--- config.mk ---
export PLATFORM = ihp-sg13g2
export DESIGN_NAME = lcd_write_arbiter
export DESIGN_NICKNAME = d
export VERILOG_FILES = /design/src/rtl/lcd_write_arbiter.sv
export SDC_FILE = /design/constraint.sdc
export NUM_CORES = 1
export LEC_CHECK = 0
export BUFFER_PORTS_ARGS = -buffer_cell sg13g2_buf_2
export CORE_UTILIZATION = 58
export DETAILED_ROUTE_END_ITERATION = 8
export GPL_TIMING_DRIVEN = 0
export HOLD_SLACK_MARGIN = 0.06
export MAX_ROUTING_LAYER = Metal4
export PLACE_DENSITY_LB_ADDON = 0.3
export SLEW_MARGIN = 20
export SYNTH_ARGS = -nofsm -noshare
export SYNTH_HDL_FRONTEND = slang
export SYNTH_SLANG_ARGS = --single-unit
--- constraint.sdc ---
create_clock -name iCLK -period 1.9 [get_ports iCLK]
set_input_delay 0.38 -clock iCLK [delete_from_list [all_inputs] [get_ports iCLK]]
set_output_delay 0.38 -clock iCLK [all_outputs]
set_load 0.005 [all_outputs]
--- src/rtl/lcd_write_arbiter.sv ---
// Two-requester round-robin arbiter serialising byte writes into one LCD controller, with an idle
// gap after each write. Define LCD_ARB_LOCK_EN to let a grantee hold the bus via iLOCK0/iLOCK1.
module lcd_write_arbiter #(
  parameter int unsigned GAP_CYCLES = 262142,
  parameter int unsigned CNT_W      = 18
) (
  input  logic       iCLK,
  input  logic       iRST_N,
  input  logic       iREQ0,
  input  logic       iREQ1,
  input  logic       iRS0,
  input  logic       iRS1,
  input  logic [7:0] iDATA0,
  input  logic [7:0] iDATA1,
  input  logic       iLOCK0,
  input  logic       iLOCK1,
  output logic       oACK0,
  output logic       oACK1,
  output logic       oLCD_START,
  output logic       oLCD_RS,
  output logic [7:0] oLCD_DATA,
  input  logic       iLCD_DONE,
  output logic       oBUSY,
  output logic       oOWNER
);

  typedef enum logic [1:0] {StIdle, StIssue, StGap, StAck} state_e;

  localparam logic [CNT_W-1:0] LastCnt = (GAP_CYCLES == 0) ? '0 : CNT_W'(GAP_CYCLES - 1);

  state_e           r_state, w_state_nxt;
  logic [CNT_W-1:0] r_cnt, w_cnt_nxt;
  logic             r_rs, w_rs_nxt;
  logic [7:0]       r_data, w_data_nxt;
  logic             r_owner, w_owner_nxt;
  logic             w_gnt_vld, w_gnt_idx;
  logic             w_owner_lock;
  logic             w_locked;

`ifdef LCD_ARB_LOCK_EN
  logic r_lock, w_lock_nxt;

  assign w_owner_lock = r_owner ? iLOCK1 : iLOCK0;
  assign w_locked     = r_lock & w_owner_lock;
`else
  logic w_unused_lock;

  assign w_unused_lock = iLOCK0 ^ iLOCK1;
  assign w_owner_lock  = 1'b0;
  assign w_locked      = 1'b0;
`endif

  // While locked only the owner may win; otherwise ties go to the non-owner.
  always_comb begin
    w_gnt_vld = 1'b0;
    w_gnt_idx = r_owner;
    if (w_locked) begin
      w_gnt_vld = r_owner ? iREQ1 : iREQ0;
      w_gnt_idx = r_owner;
    end else if (iREQ0 && iREQ1) begin
      w_gnt_vld = 1'b1;
      w_gnt_idx = ~r_owner;
    end else if (iREQ0) begin
      w_gnt_vld = 1'b1;
      w_gnt_idx = 1'b0;
    end else if (iREQ1) begin
      w_gnt_vld = 1'b1;
      w_gnt_idx = 1'b1;
    end
  end

  always_comb begin
    w_state_nxt = r_state;
    w_cnt_nxt   = r_cnt;
    w_rs_nxt    = r_rs;
    w_data_nxt  = r_data;
    w_owner_nxt = r_owner;
`ifdef LCD_ARB_LOCK_EN
    w_lock_nxt  = r_lock;
`endif
    unique case (r_state)
      StIdle: begin
`ifdef LCD_ARB_LOCK_EN
        if (r_lock && !w_owner_lock) w_lock_nxt = 1'b0;
`endif
        if (w_gnt_vld) begin
          w_owner_nxt = w_gnt_idx;
          w_rs_nxt    = w_gnt_idx ? iRS1 : iRS0;
          w_data_nxt  = w_gnt_idx ? iDATA1 : iDATA0;
          w_state_nxt = StIssue;
        end
      end
      StIssue: begin
        if (iLCD_DONE) begin
          w_cnt_nxt   = '0;
          w_state_nxt = (GAP_CYCLES == 0) ? StAck : StGap;
        end
      end
      StGap: begin
        if (r_cnt == LastCnt) begin
          w_cnt_nxt   = '0;
          w_state_nxt = StAck;
        end else begin
          w_cnt_nxt = r_cnt + CNT_W'(1);
        end
      end
      StAck: begin
`ifdef LCD_ARB_LOCK_EN
        if (w_owner_lock) w_lock_nxt = 1'b1;
`endif
        w_state_nxt = StIdle;
      end
      default: w_state_nxt = StIdle;
    endcase
  end

  always_ff @(posedge iCLK or negedge iRST_N) begin
    if (!iRST_N) begin
      r_state <= StIdle;
      r_cnt   <= '0;
      r_rs    <= 1'b0;
      r_data  <= '0;
      r_owner <= 1'b1;
`ifdef LCD_ARB_LOCK_EN
      r_lock  <= 1'b0;
`endif
    end else begin
      r_state <= w_state_nxt;
      r_cnt   <= w_cnt_nxt;
      r_rs    <= w_rs_nxt;
      r_data  <= w_data_nxt;
      r_owner <= w_owner_nxt;
`ifdef LCD_ARB_LOCK_EN
      r_lock  <= w_lock_nxt;
`endif
    end
  end

  // Decoded from state so an asynchronous reset clears them immediately.
  assign oLCD_START = (r_state == StIssue);
  assign oBUSY      = (r_state != StIdle);
  assign oACK0      = (r_state == StAck) && !r_owner;
  assign oACK1      = (r_state == StAck) && r_owner;
  assign oLCD_RS    = r_rs;
  assign oLCD_DATA  = r_data;
  assign oOWNER     = r_owner;

endmodule

==> metrics, run 1 <==
outcome finished, final reports clean; final setup TNS 0 ps; top fanout value on the critical path 8; Max Clock Freq 0.651 GHz; clock latency on the worst-skew pair 210 ps; max-fanout violation count 0; RSZ-0062 raised after global routing false; initial core utilization 0.610; DRC violation total after the first TritonRoute iteration 69; main combinational cell family by area after synthesis simple AND/OR/NAND/NOR gates; hold slack 321 ps; clk_skew 4.94 ps; maximum resistive drop on vdd 4.33 mV; count of cell types in the netlist 31; post-cts gate resize count 0; Hold-fix buffers, CTS 0; core region area 4800 um^2; actual slew at the worst max-slew pin 245 ps; Ys Warns 1; Setup Slack @ Placement 399 ps; Rows 18; filler cell count in the final layout 218; Placed Area 3340 um^2; die extent in x 106 um; largest net degree at the start of global routing 9; DR vias 1399; RePlAce Congestion 0.665; final setup vio count 0; wire length of the first global-routing pass 8830 um; worst endpoint data arrival time 1620 ps; synthesis-to-finish area growth 18.9%; overall fraction of global-route tracks in use 0.102; endpoint class of the critical path register; flip-flop and latch count after synthesis 30; total nets after synthesis 188; final antenna-violating net count 0; number of CTS-inserted buffers 9; number of antenna violations at the first check in global routing 0; total overflow reported by the global router 0; clock sink count 30; summed area of non-filler cells in the final layout 3490 um^2; post-synthesis simple-gate area fraction 0.212; data required time of the critical path 1990 ps; number of violations of the max-capacitance limit 0; root cell of the clock tree buf_4; full die area 11300 um^2; Slew Limit Fails 0; DRT Pass-1 Iters 4; drc violations 0; clock tree from TritonCTS built; synthesized-area fraction occupied by ao, oa, aoi and oai cells 0.103; Clock Path Buffers 2; total wirelength of the detailed-routed design 5500 um; die span in y 106 um; multiplexer share of the synthesized area 0.111; well-tap cell count 0; endpoints failing hold 0; I/O pins 39; share of post-route cells with drive strength above 1 0.252; Post-Synthesis Cells 163; Rel. slew slack 0.902; final worst setup slack 364 ps; fraction of the cycle the final worst path needs 0.808; Startpoint Class register; number of antenna repair diodes 0; standby leakage power 103 nW; post-synthesis share of cell area spent on xor and xnor gates 0.0297; fin nets 247; sequential share of the synthesized area 0.502; Wirelength per Cell 24.8 um; DP HPWL 4330 um; vias in the first global route 1440; post-layout total power 2.17 mW; count of input and output buffers 36; synthesized area per cell 18.0 um^2; crit path kind register to register; power per standard cell area 624 nW/um^2; number of post-CTS setup repair buffers 0; clock period minus final worst setup slack 1540 ps; cell area after synthesis 2930 um^2; mean number of vias per cell 6.30; class of the worst hold path register to register; clk slew on worst S/H paths 40 ps; H-tree level count 3
## area by class of cell
| type | instances | area (um^2) | share of cell area |
|---|---|---|---|
| Sequential cell | 30 | 1470 | 0.422 |
| Multi-Input combinational cell | 117 | 1340 | 0.384 |
| Timing Repair Buffer | 48 | 414 | 0.119 |
| Clock buffer | 9 | 131 | 0.0375 |
| Buffer | 7 | 74.4 | 0.0213 |
| Inverter | 9 | 49.0 | 0.0141 |
| Clock inverter | 2 | 10.9 | 0.00312 |
## synth_stat cells (all sizes together)
cell type	instances	area, um^2
or3	2	25.4
nand2	10	72.6
nand3	14	127
xor2	1	14.5
o21ai	11	99.8
a21o	5	63.5
or2	1	9.07
a221oi	3	43.5
nor2b	1	9.07
a21oi	8	83.5
mux2	18	327
and4	1	14.5
nor4	4	54.4
inv	9	49.0
a22oi	1	10.8
and2	1	9.07
xnor2	5	72.6
nand2b	2	23.6
dfrbpq	30	1470
and3	4	50.8
buf	7	74.4
nor2	14	109
nand4	6	65.3
nand3b	2	25.4
nor3	3	27.2
## power by group
| part | total, mW | internal, mW | switching, mW |
|---|---|---|---|
| clock | 0.327 | 0.176 | 0.151 |
| combinational | 0.677 | 0.348 | 0.329 |
| sequential | 1.17 | 1.10 | 0.0719 |
## path summary, 6_finish.rpt
kind,start,endpoint,slack (ps),depth (start not counted)
max,r_cnt[0],r_cnt[10],360,9
min reg2reg,oLCD_DATA[7],oLCD_DATA[7],320,1
max reg2reg,r_cnt[0],r_cnt[10],360,9
min in group asynchronous,iRST_N,r_cnt[9],460,2
min,oLCD_DATA[7],oLCD_DATA[7],320,1
max in group asynchronous,iRST_N,r_cnt[14],890,4
## layout by cell type (no fill, tap or decap), drive strengths merged
cell type  Yosys  routed
buf            7      64
dfrbpq        30      30
mux2          18      18
nand3         14      14
nor2          14      14
inv            9      11
o21ai         11      11
nand2         10      10
a21oi          8       8
nand4          6       6
xnor2          5       5
a21o           5       5
and3           4       4
nor4           4       4
nor3           3       3
a221oi         3       3
nand3b         2       2
or3            2       2
nand2b         2       2
or2            1       1
nor2b          1       1
and2           1       1
and4           1       1
a22oi          1       1
xor2           1       1
## kinds of logic (layout without fill, tap and decap cells)
kind of cell              count (synthesis)  after routing
AOI/OAI and AO/OA                        28             28
xor gates and xnor gates                  6              6
buffers and inverters                    16             75
DFF                                      30             30
muxes                                    18             18
and+or+nand+nor                          65             65
## critical path, stage by stage (launching register included)
cell and delay [ps]:
dfrbpq_1 170, buf_2 70, buf_1 140, nand4_1 150
nor4_2 220, a21oi_2 210, buf_8 130, buf_1 150
nand3_1 80, nand3_1 70
## per-stage QoR
stage / instances / util
after floorplan: 163 / -
after global placement: 199 / 0.678
after detailed placement: 211 / 0.697
after CTS: 222 / 0.726
after global routing: 222 / 0.726
final: 222 / 0.726
## per-layer routing
metal | GRT usage | part of all wire | routed length, um
Metal2 | 0.210 | 0.60 | 3290
Metal3 | 0.0963 | 0.36 | 1990
Metal4 | 0.00263 | 0.040 | 220
Metal5 | - | 0 | 0
## flip-flops by register name, summed over array words and instances, names as in the netlist
| signal | cells |
|---|---|
| r_cnt | 18 |
| oLCD_DATA | 8 |
| r_state | 2 |
| oLCD_RS | 1 |
| oOWNER | 1 |
No activity file was read; power rests on OpenSTA's default activity.
==> run 2: changes to the inputs <==
--- a/config.mk
+++ b/config.mk
@@ -6,7 +6,7 @@
 export NUM_CORES = 1
 export LEC_CHECK = 0
 export BUFFER_PORTS_ARGS = -buffer_cell sg13g2_buf_2
-export CORE_UTILIZATION = 58
+export CORE_UTILIZATION = 54
 export DETAILED_ROUTE_END_ITERATION = 8
 export GPL_TIMING_DRIVEN = 0
 export HOLD_SLACK_MARGIN = 0.06
==> constraint.sdc (replaced) <==
create_clock -name iCLK -period 1.48 [get_ports iCLK]
set_input_delay 0.296 -clock iCLK [delete_from_list [all_inputs] [get_ports iCLK]]
set_output_delay 0.296 -clock iCLK [all_outputs]
set_load 0.005 [all_outputs]
==> run 2 against run 1 <==
Against the previous run:
- power is 29% higher
- via count is 3.4% higher
- non-clock buffer count is 6 higher
- highest routed layer unchanged
- clock power is 29% higher
==> metrics, run 2 (same netlist as run 1, synthesis figures left out) <==
largest net degree at the start of global routing 9 (unchanged); max-fanout violation count 0 (unchanged); Slew Limit Fails 0 (unchanged); final antenna-violating net count 0 (unchanged); longest individual stage delay on the worst path 230 ps (was 220 ps); mean number of vias per cell 6.34 (was 6.30); share of post-route cells with drive strength above 1 0.259 (was 0.252); filler cell count in the final layout 268 (was 218); crit path kind register to register (unchanged); Rel. slew slack 0.899 (was 0.902); DR vias 1446 (was 1399); most repeated library cell on the critical path buf_2; commonest cells after routing, fill and taps aside buf_2 (43), dfrbpq_1 (30), mux2_1 (18) (was buf_2 (40), dfrbpq_1 (30), mux2_1 (18)); I/O pins 39 (unchanged); clock latency on the worst-skew pair 220 ps (was 210 ps); ordered cell list for the critical path buf_2 > buf_2 > nand4_1 > nor4_2 > a21oi_2 > buf_2 > a21o_1 > a21o_1 (was buf_2 > buf_1 > nand4_1 > nor4_2 > a21oi_2 > buf_8 > buf_1 > nand3_1 > nand3_1); register area 1470 um^2 (unchanged); class of the worst hold path input port to register (was register to register); Startpoint Class register (unchanged); DP HPWL 4320 um (was 4330 um); clock sink count 30 (unchanged); Clock Path Buffers 2 (unchanged); final setup TNS 0 ps (unchanged); fin nets 253 (was 247); DRC violation total after the first TritonRoute iteration 100 (was 69); clock period minus final worst setup slack 1390 ps (was 1540 ps); initial core utilization 0.559 (was 0.610); family with the most delay on the worst path compound AO/OA/AOI/OAI gates (was simple AND/OR/NAND/NOR gates); clk_skew 4.22 ps (was 4.94 ps); core region area 5240 um^2 (was 4800 um^2); die extent in x 109 um (was 106 um); clk slew on worst S/H paths 40 ps (about the same); slowest cell on the critical path nor4_2 (unchanged); power per standard cell area 796 nW/um^2 (was 624 nW/um^2); count of input and output buffers 36 (unchanged); actual slew at the worst max-slew pin 253 ps (was 245 ps); Wirelength per Cell 25.7 um (was 24.8 um); fraction of the cycle the final worst path needs 0.936 (was 0.808); data required time of the critical path 1580 ps (was 1990 ps); combined area of the multi-input logic cells 1340 um^2 (unchanged); worst endpoint data arrival time 1490 ps (was 1620 ps); root cell of the clock tree buf_4 (unchanged); number of antenna repair diodes 0 (unchanged); total wirelength of the detailed-routed design 5850 um (was 5500 um); outcome finished, final reports clean (unchanged); standby leakage power 125 nW (was 103 nW); top fanout value on the critical path 8 (unchanged); commonest non-fill, non-tap cell in the layout buf_2 (unchanged); final setup vio count 0 (unchanged); RSZ-0062 raised after global routing false (unchanged); die span in y 109 um (was 106 um); full die area 11800 um^2 (was 11300 um^2); H-tree level count 3 (unchanged); RePlAce Congestion 0.607 (was 0.665); total overflow reported by the global router 0 (unchanged); flip-flop count of the largest register after layout 18 (unchanged); Hold-fix buffers, CTS 0 (unchanged); register ranked first by flip-flop count r_cnt (unchanged); drc violations 0 (unchanged); Max Clock Freq 0.722 GHz (was 0.651 GHz); clock tree from TritonCTS built (unchanged); well-tap cell count 0 (unchanged); number of buffer and inverter instances along the worst setup path 3 (was 4); number of CTS-inserted buffers 9 (unchanged); maximum resistive drop on vdd 9.30 mV (was 4.33 mV); endpoints failing hold 0 (unchanged); synthesis-to-finish area growth 20.6% (was 18.9%); Setup Slack @ Placement -47.6 ps (was 399 ps); wire length of the first global-routing pass 9170 um (was 8830 um); number of antenna violations at the first check in global routing 0 (unchanged); endpoint class of the critical path register (unchanged); number of violations of the max-capacitance limit 0 (unchanged); final worst setup slack 94.9 ps (was 364 ps); DRT Pass-1 Iters 4 (unchanged); vias in the first global route 1436 (was 1440); overall fraction of global-route tracks in use 0.0992 (was 0.102); Rows 19 (was 18)
## run 2: changes by cell type in the layout (fill, tap and decap cells not counted)
cell / before / now
buf_2: 40 / 43
buf_1: 14 / 17
## run 2: layout make-up
class / instances / share of cell area
clock inverter: 2 / 0.00308
timing repair buffer: 54 / 0.131
buffer: 7 / 0.0210
inverter: 9 / 0.0139
multi-input combinational: 117 / 0.378
clock buffer: 9 / 0.0370
sequential: 30 / 0.416
## run 2: worst reg2reg max path: stages, from the launching register on
cell and delay (ps):
dfrbpq_1 180, buf_2 80, buf_2 110, nand4_1 140, nor4_2 230, a21oi_2 140
buf_2 140, a21o_1 120, a21o_1 120
## run 2: per-layer routing
| metal | vias to the layer above | wire (um) | track usage | part of all wire |
|---|---|---|---|---|
| Metal5 | - | 0 | - | 0 |
| Metal4 | 0 | 196 | 0 | 0.034 |
| Metal3 | 37 | 2370 | 0.103 | 0.41 |
| Metal2 | 669 | 3280 | 0.193 | 0.56 |
| Metal1 | 740 | - | - | - |
## run 2: final timing paths
kind                              startpoint            to  slack, ps  cells after the start
worst max register to register      r_cnt[0]      r_cnt[2]         90                      8
min in group asynchronous             iRST_N    r_state[1]        410                      2
worst max-delay path                r_cnt[0]      r_cnt[2]         90                      8
worst min register to register  oLCD_DATA[3]  oLCD_DATA[3]        320                      1
worst min-delay path               iLCD_DONE    r_state[0]        290                      4
max in group asynchronous             iRST_N     r_cnt[15]        490                      4
## run 2: report_power, final
part | switching [mW] | internal [mW]
Clock | 0.196 | 0.226
Combinational | 0.429 | 0.462
Sequential | 0.0895 | 1.41
Total | 0.715 | 2.10
## run 2: per-stage QoR
step	std cells	power [mW]	hold WS, ps	instance area [um^2]	utilization
final	228	2.81	285	3530	0.675
after global routing	228	2.96	283	3530	0.675
after CTS	223	2.81	278	3490	0.667
after detailed placement	211	2.37	310	3340	0.638
after global placement	199	2.30	304	3260	0.622
after floorplan	163	2.05	290	2930	-
## run 2: timing repair
action / in CTS / in global routing
endpoints found under the setup margin: 7 / 14
setup buffers: 1 / 5
cloned: 0 / 0
pin swaps: 1 / 1
gates resized for setup: 0 / 3
==> run 3: changes to the inputs <==
--- a/config.mk
+++ b/config.mk
@@ -5,6 +5,7 @@
 export SDC_FILE = /design/constraint.sdc
 export NUM_CORES = 1
 export LEC_CHECK = 0
+export ABC_AREA = 1
 export BUFFER_PORTS_ARGS = -buffer_cell sg13g2_buf_2
 export CORE_UTILIZATION = 54
 export DETAILED_ROUTE_END_ITERATION = 8
==> run 3 against run 2 <==
Against the previous run:
- worst hold slack worse by 31 ps
- highest routed layer unchanged
- clock power hardly changed
- largest cell class unchanged
- sequential power fell by 3%
- largest power group unchanged
- worst setup slack better by 140 ps
==> metrics, run 3 <==
outcome finished, final reports clean (unchanged); Worst Hold Launch iDATA0[7] (was iLCD_DONE); root cell of the clock tree buf_4 (unchanged); clock period minus final worst setup slack 1240 ps (was 1390 ps); Post-Synthesis Cells 183 (was 163); Rows 18 (was 19); most repeated library cell on the critical path buf_1 (was buf_2); DRT Pass-1 Iters 4 (unchanged); number of violations of the max-capacitance limit 0 (unchanged); synthesized-area fraction occupied by ao, oa, aoi and oai cells 0.105 (was 0.103); start point of the critical path r_state[1] (was r_cnt[0]); leading cell type by number of instances after synthesis dfrbpq_1 (unchanged); standby leakage power 114 nW (was 125 nW); post-synthesis share of cell area spent on xor and xnor gates 0.0105 (was 0.0297); RSZ-0062 raised after global routing false (unchanged); endpoints failing hold 0 (unchanged); clk_skew 5.06 ps (was 4.22 ps); Clock Path Buffers 2 (unchanged); total overflow reported by the global router 0 (unchanged); count of input and output buffers 36 (unchanged); overall fraction of global-route tracks in use 0.0958 (was 0.0992); commonest non-fill, non-tap cell in the layout buf_2 (unchanged); summed area of non-filler cells in the final layout 3310 um^2 (was 3530 um^2); die extent in x 106 um (was 109 um); clk slew on worst S/H paths 40 ps (about the same); main combinational cell family by area after synthesis simple AND/OR/NAND/NOR gates (unchanged); Startpoint Class register (unchanged); actual slew at the worst max-slew pin 235 ps (was 253 ps); DRC violation total after the first TritonRoute iteration 55 (was 100); core region area 4830 um^2 (was 5240 um^2); top area cells in the synthesized netlist dfrbpq_1 (53%), nand2_1 (7.6%), nor2_1 (6.6%), inv_1 (5.3%), a21oi_1 (5.3%) (was dfrbpq_1 (50%), mux2_1 (11%), nand3_1 (4.3%), o21ai_1 (3.4%), nor2_1 (3.0%)); final antenna-violating net count 0 (unchanged); Placed Area 3160 um^2 (was 3340 um^2); fraction of the cycle the final worst path needs 0.839 (was 0.936); final setup TNS 0 ps (unchanged); DP HPWL 4080 um (was 4320 um); well-tap cell count 0 (unchanged); share of post-route cells with drive strength above 1 0.253 (was 0.259); ordered cell list for the critical path inv_8 > nand2_1 > nor2_1 > inv_1 > buf_1 > buf_2 > buf_1 > a21oi_1 > a22oi_1 (was buf_2 > buf_2 > nand4_1 > nor4_2 > a21oi_2 > buf_2 > a21o_1 > a21o_1); clock latency on the worst-skew pair 220 ps (about the same); Hold-fix buffers, CTS 0 (unchanged); drc violations 0 (unchanged); Slew Limit Fails 0 (unchanged); cell area after synthesis 2760 um^2 (was 2930 um^2); worst reg2reg startpoint r_state[1] (was r_cnt[0]); wire length of the first global-routing pass 8240 um (was 9170 um); top fanout value on the critical path 8 (unchanged); synthesis-to-finish area growth 20.1% (was 20.6%); Yosys top cell by area dfrbpq_1 (unchanged); power dissipated by switching net loads 674 uW (was 715 uW); register ranked first by flip-flop count r_cnt (unchanged); Ys Warns 1 (unchanged); share of total power in combinational logic 0.271 (was 0.317); post-synthesis simple-gate area fraction 0.277 (was 0.212); initial core utilization 0.570 (was 0.559); clock tree from TritonCTS built (unchanged); total wirelength of the detailed-routed design 5200 um (was 5850 um); fin nets 266 (was 253); Post-Route Utilization 0.685 (was 0.675); number of antenna violations at the first check in global routing 0 (unchanged); Rel. slew slack 0.906 (was 0.899); proportion of power drawn by the clock network 0.163 (was 0.150); flip-flop count of the largest register after layout 18 (unchanged); vias in the first global route 1375 (was 1436); sequential share of the synthesized area 0.533 (was 0.502); worst endpoint data arrival time 1340 ps (was 1490 ps); power per standard cell area 778 nW/um^2 (was 796 nW/um^2); I/O pins 39 (unchanged); number of instances in the placed design 229 (was 211); Synth top cells by count dfrbpq_1 (30), nand2_1 (29), inv_1 (27), nor2_1 (25), a21oi_1 (16) (was dfrbpq_1 (30), mux2_1 (18), nand3_1 (14), nor2_1 (12), o21ai_1 (11)); RePlAce Congestion 0.559 (was 0.607); filler-free cell count of the finished design 241 (was 228); synthesized area per cell 15.1 um^2 (was 18.0 um^2); Metal3 Wirelength 1980 um (was 2370 um); internal power component 1.90 mW (was 2.10 mW); count of cell types in the netlist 23 (was 31); wl on Metal2 3050 um (was 3280 um); maximum resistive drop on vdd 10.3 mV (was 9.30 mV); Max Clock Freq 0.805 GHz (was 0.722 GHz); clock sink count 30 (unchanged); relative contribution of sequential cells to total power 0.566 (was 0.533); commonest cells after routing, fill and taps aside buf_2 (38), dfrbpq_1 (30), inv_1 (29), nand2_1 (29), nor2_1 (24) (was buf_2 (43), dfrbpq_1 (30), mux2_1 (18)); Top FF cell, synth dfrbpq_1 (unchanged); Wirelength per Cell 21.6 um (was 25.7 um); flip-flop and latch count after synthesis 30 (unchanged); die span in y 106 um (was 109 um); longest individual stage delay on the worst path 240 ps (was 230 ps); endpoint class of the critical path register (unchanged); class of the worst hold path input port to register (unchanged); slowest cell on the critical path dfrbpq_1 (was nor4_2); full die area 11300 um^2 (was 11800 um^2); crit path kind register to register (unchanged); largest net degree at the start of global routing 9 (unchanged); number of antenna repair diodes 0 (unchanged); Metal4 WL 173 um (was 196 um); data required time of the critical path 1570 ps (was 1580 ps); DR vias 1346 (was 1446); final setup vio count 0 (unchanged); Sw Share 0.262 (was 0.254); multiplexer share of the synthesized area 0 (was 0.111); H-tree level count 3 (unchanged); total nets after synthesis 208 (was 188); mean number of vias per cell 5.59 (was 6.34); number of CTS-inserted buffers 9 (unchanged); max-fanout violation count 0 (unchanged); area share of the leading cell type in the synthesized netlist 0.533 (was 0.502)
## run 3: stage by stage
stage	hold WS [ps]	total power [mW]	worst slack, ps
after CTS	247	2.58	67.4
after detailed placement	285	2.16	95.6
final	254	2.57	238
after global routing	239	2.73	45.4
after floorplan	265	1.85	421
after global placement	277	2.09	262
## run 3: path summary, 6_finish.rpt
kind | to | slack (ps) | cells past startpoint
setup / recovery | oLCD_RS | 240 | 9
hold / removal | oLCD_DATA[7] | 250 | 3
setup reg to reg | oLCD_RS | 240 | 9
hold reg to reg | r_cnt[3] | 290 | 2
max in group asynchronous | oLCD_DATA[4] | 540 | 4
min in group asynchronous | r_state[0] | 370 | 2
## run 3: power groups by stage
stage | clock network, mW | logic, mW | registers (mW)
finish | 0.419 | 0.698 | 1.46
global placement | 0 | 0.634 | 1.46
global route | 0.464 | 0.789 | 1.48
CTS | 0.427 | 0.695 | 1.46
detailed placement | 0 | 0.685 | 1.47
floorplan | 0 | 0.399 | 1.45
## run 3: metal layers
| layer | vias up | GRT usage | part of all wire |
|---|---|---|---|
| Metal5 | - | - | 0 |
| Metal4 | 0 | 0.00347 | 0.033 |
| Metal3 | 28 | 0.0903 | 0.38 |
| Metal2 | 588 | 0.195 | 0.59 |
| Metal1 | 730 | - | - |
## run 3: cells by family (layout without fill, tap and decap cells)
logic type / after synthesis / in the layout
AO/OA/AOI/OAI: 29 / 29
XOR/XNOR: 2 / 2
buffers and inverters: 31 / 89
flip-flops: 30 / 30
AND/OR/NAND/NOR: 91 / 91
## run 3: what timing repair did
item                                    CTS  global route
endpoints found under the setup margin    0             8
resized for setup                         0             2
setup buffers                             0             1
hold endpoints to repair                  0             0
## run 3: final cells by class
| type | count | area (um^2) |
|---|---|---|
| fillers | 239 | 1520 |
| flip-flops and latches | 30 | 1470 |
| multi-input cells | 122 | 1090 |
| repair buffers | 47 | 408 |
| inverters | 29 | 172 |
| clock buffers | 9 | 131 |
| plain buffers | 2 | 32.7 |
| clock inverters | 2 | 10.9 |
## run 3: worst max-delay path, delay by kind of cell, from the launching register on
family                 cells  cell delay, ps
buffers and inverters      5             520
AOI/OAI and AO/OA          2             170
and+or+nand+nor            2             190
DFF                        1             240
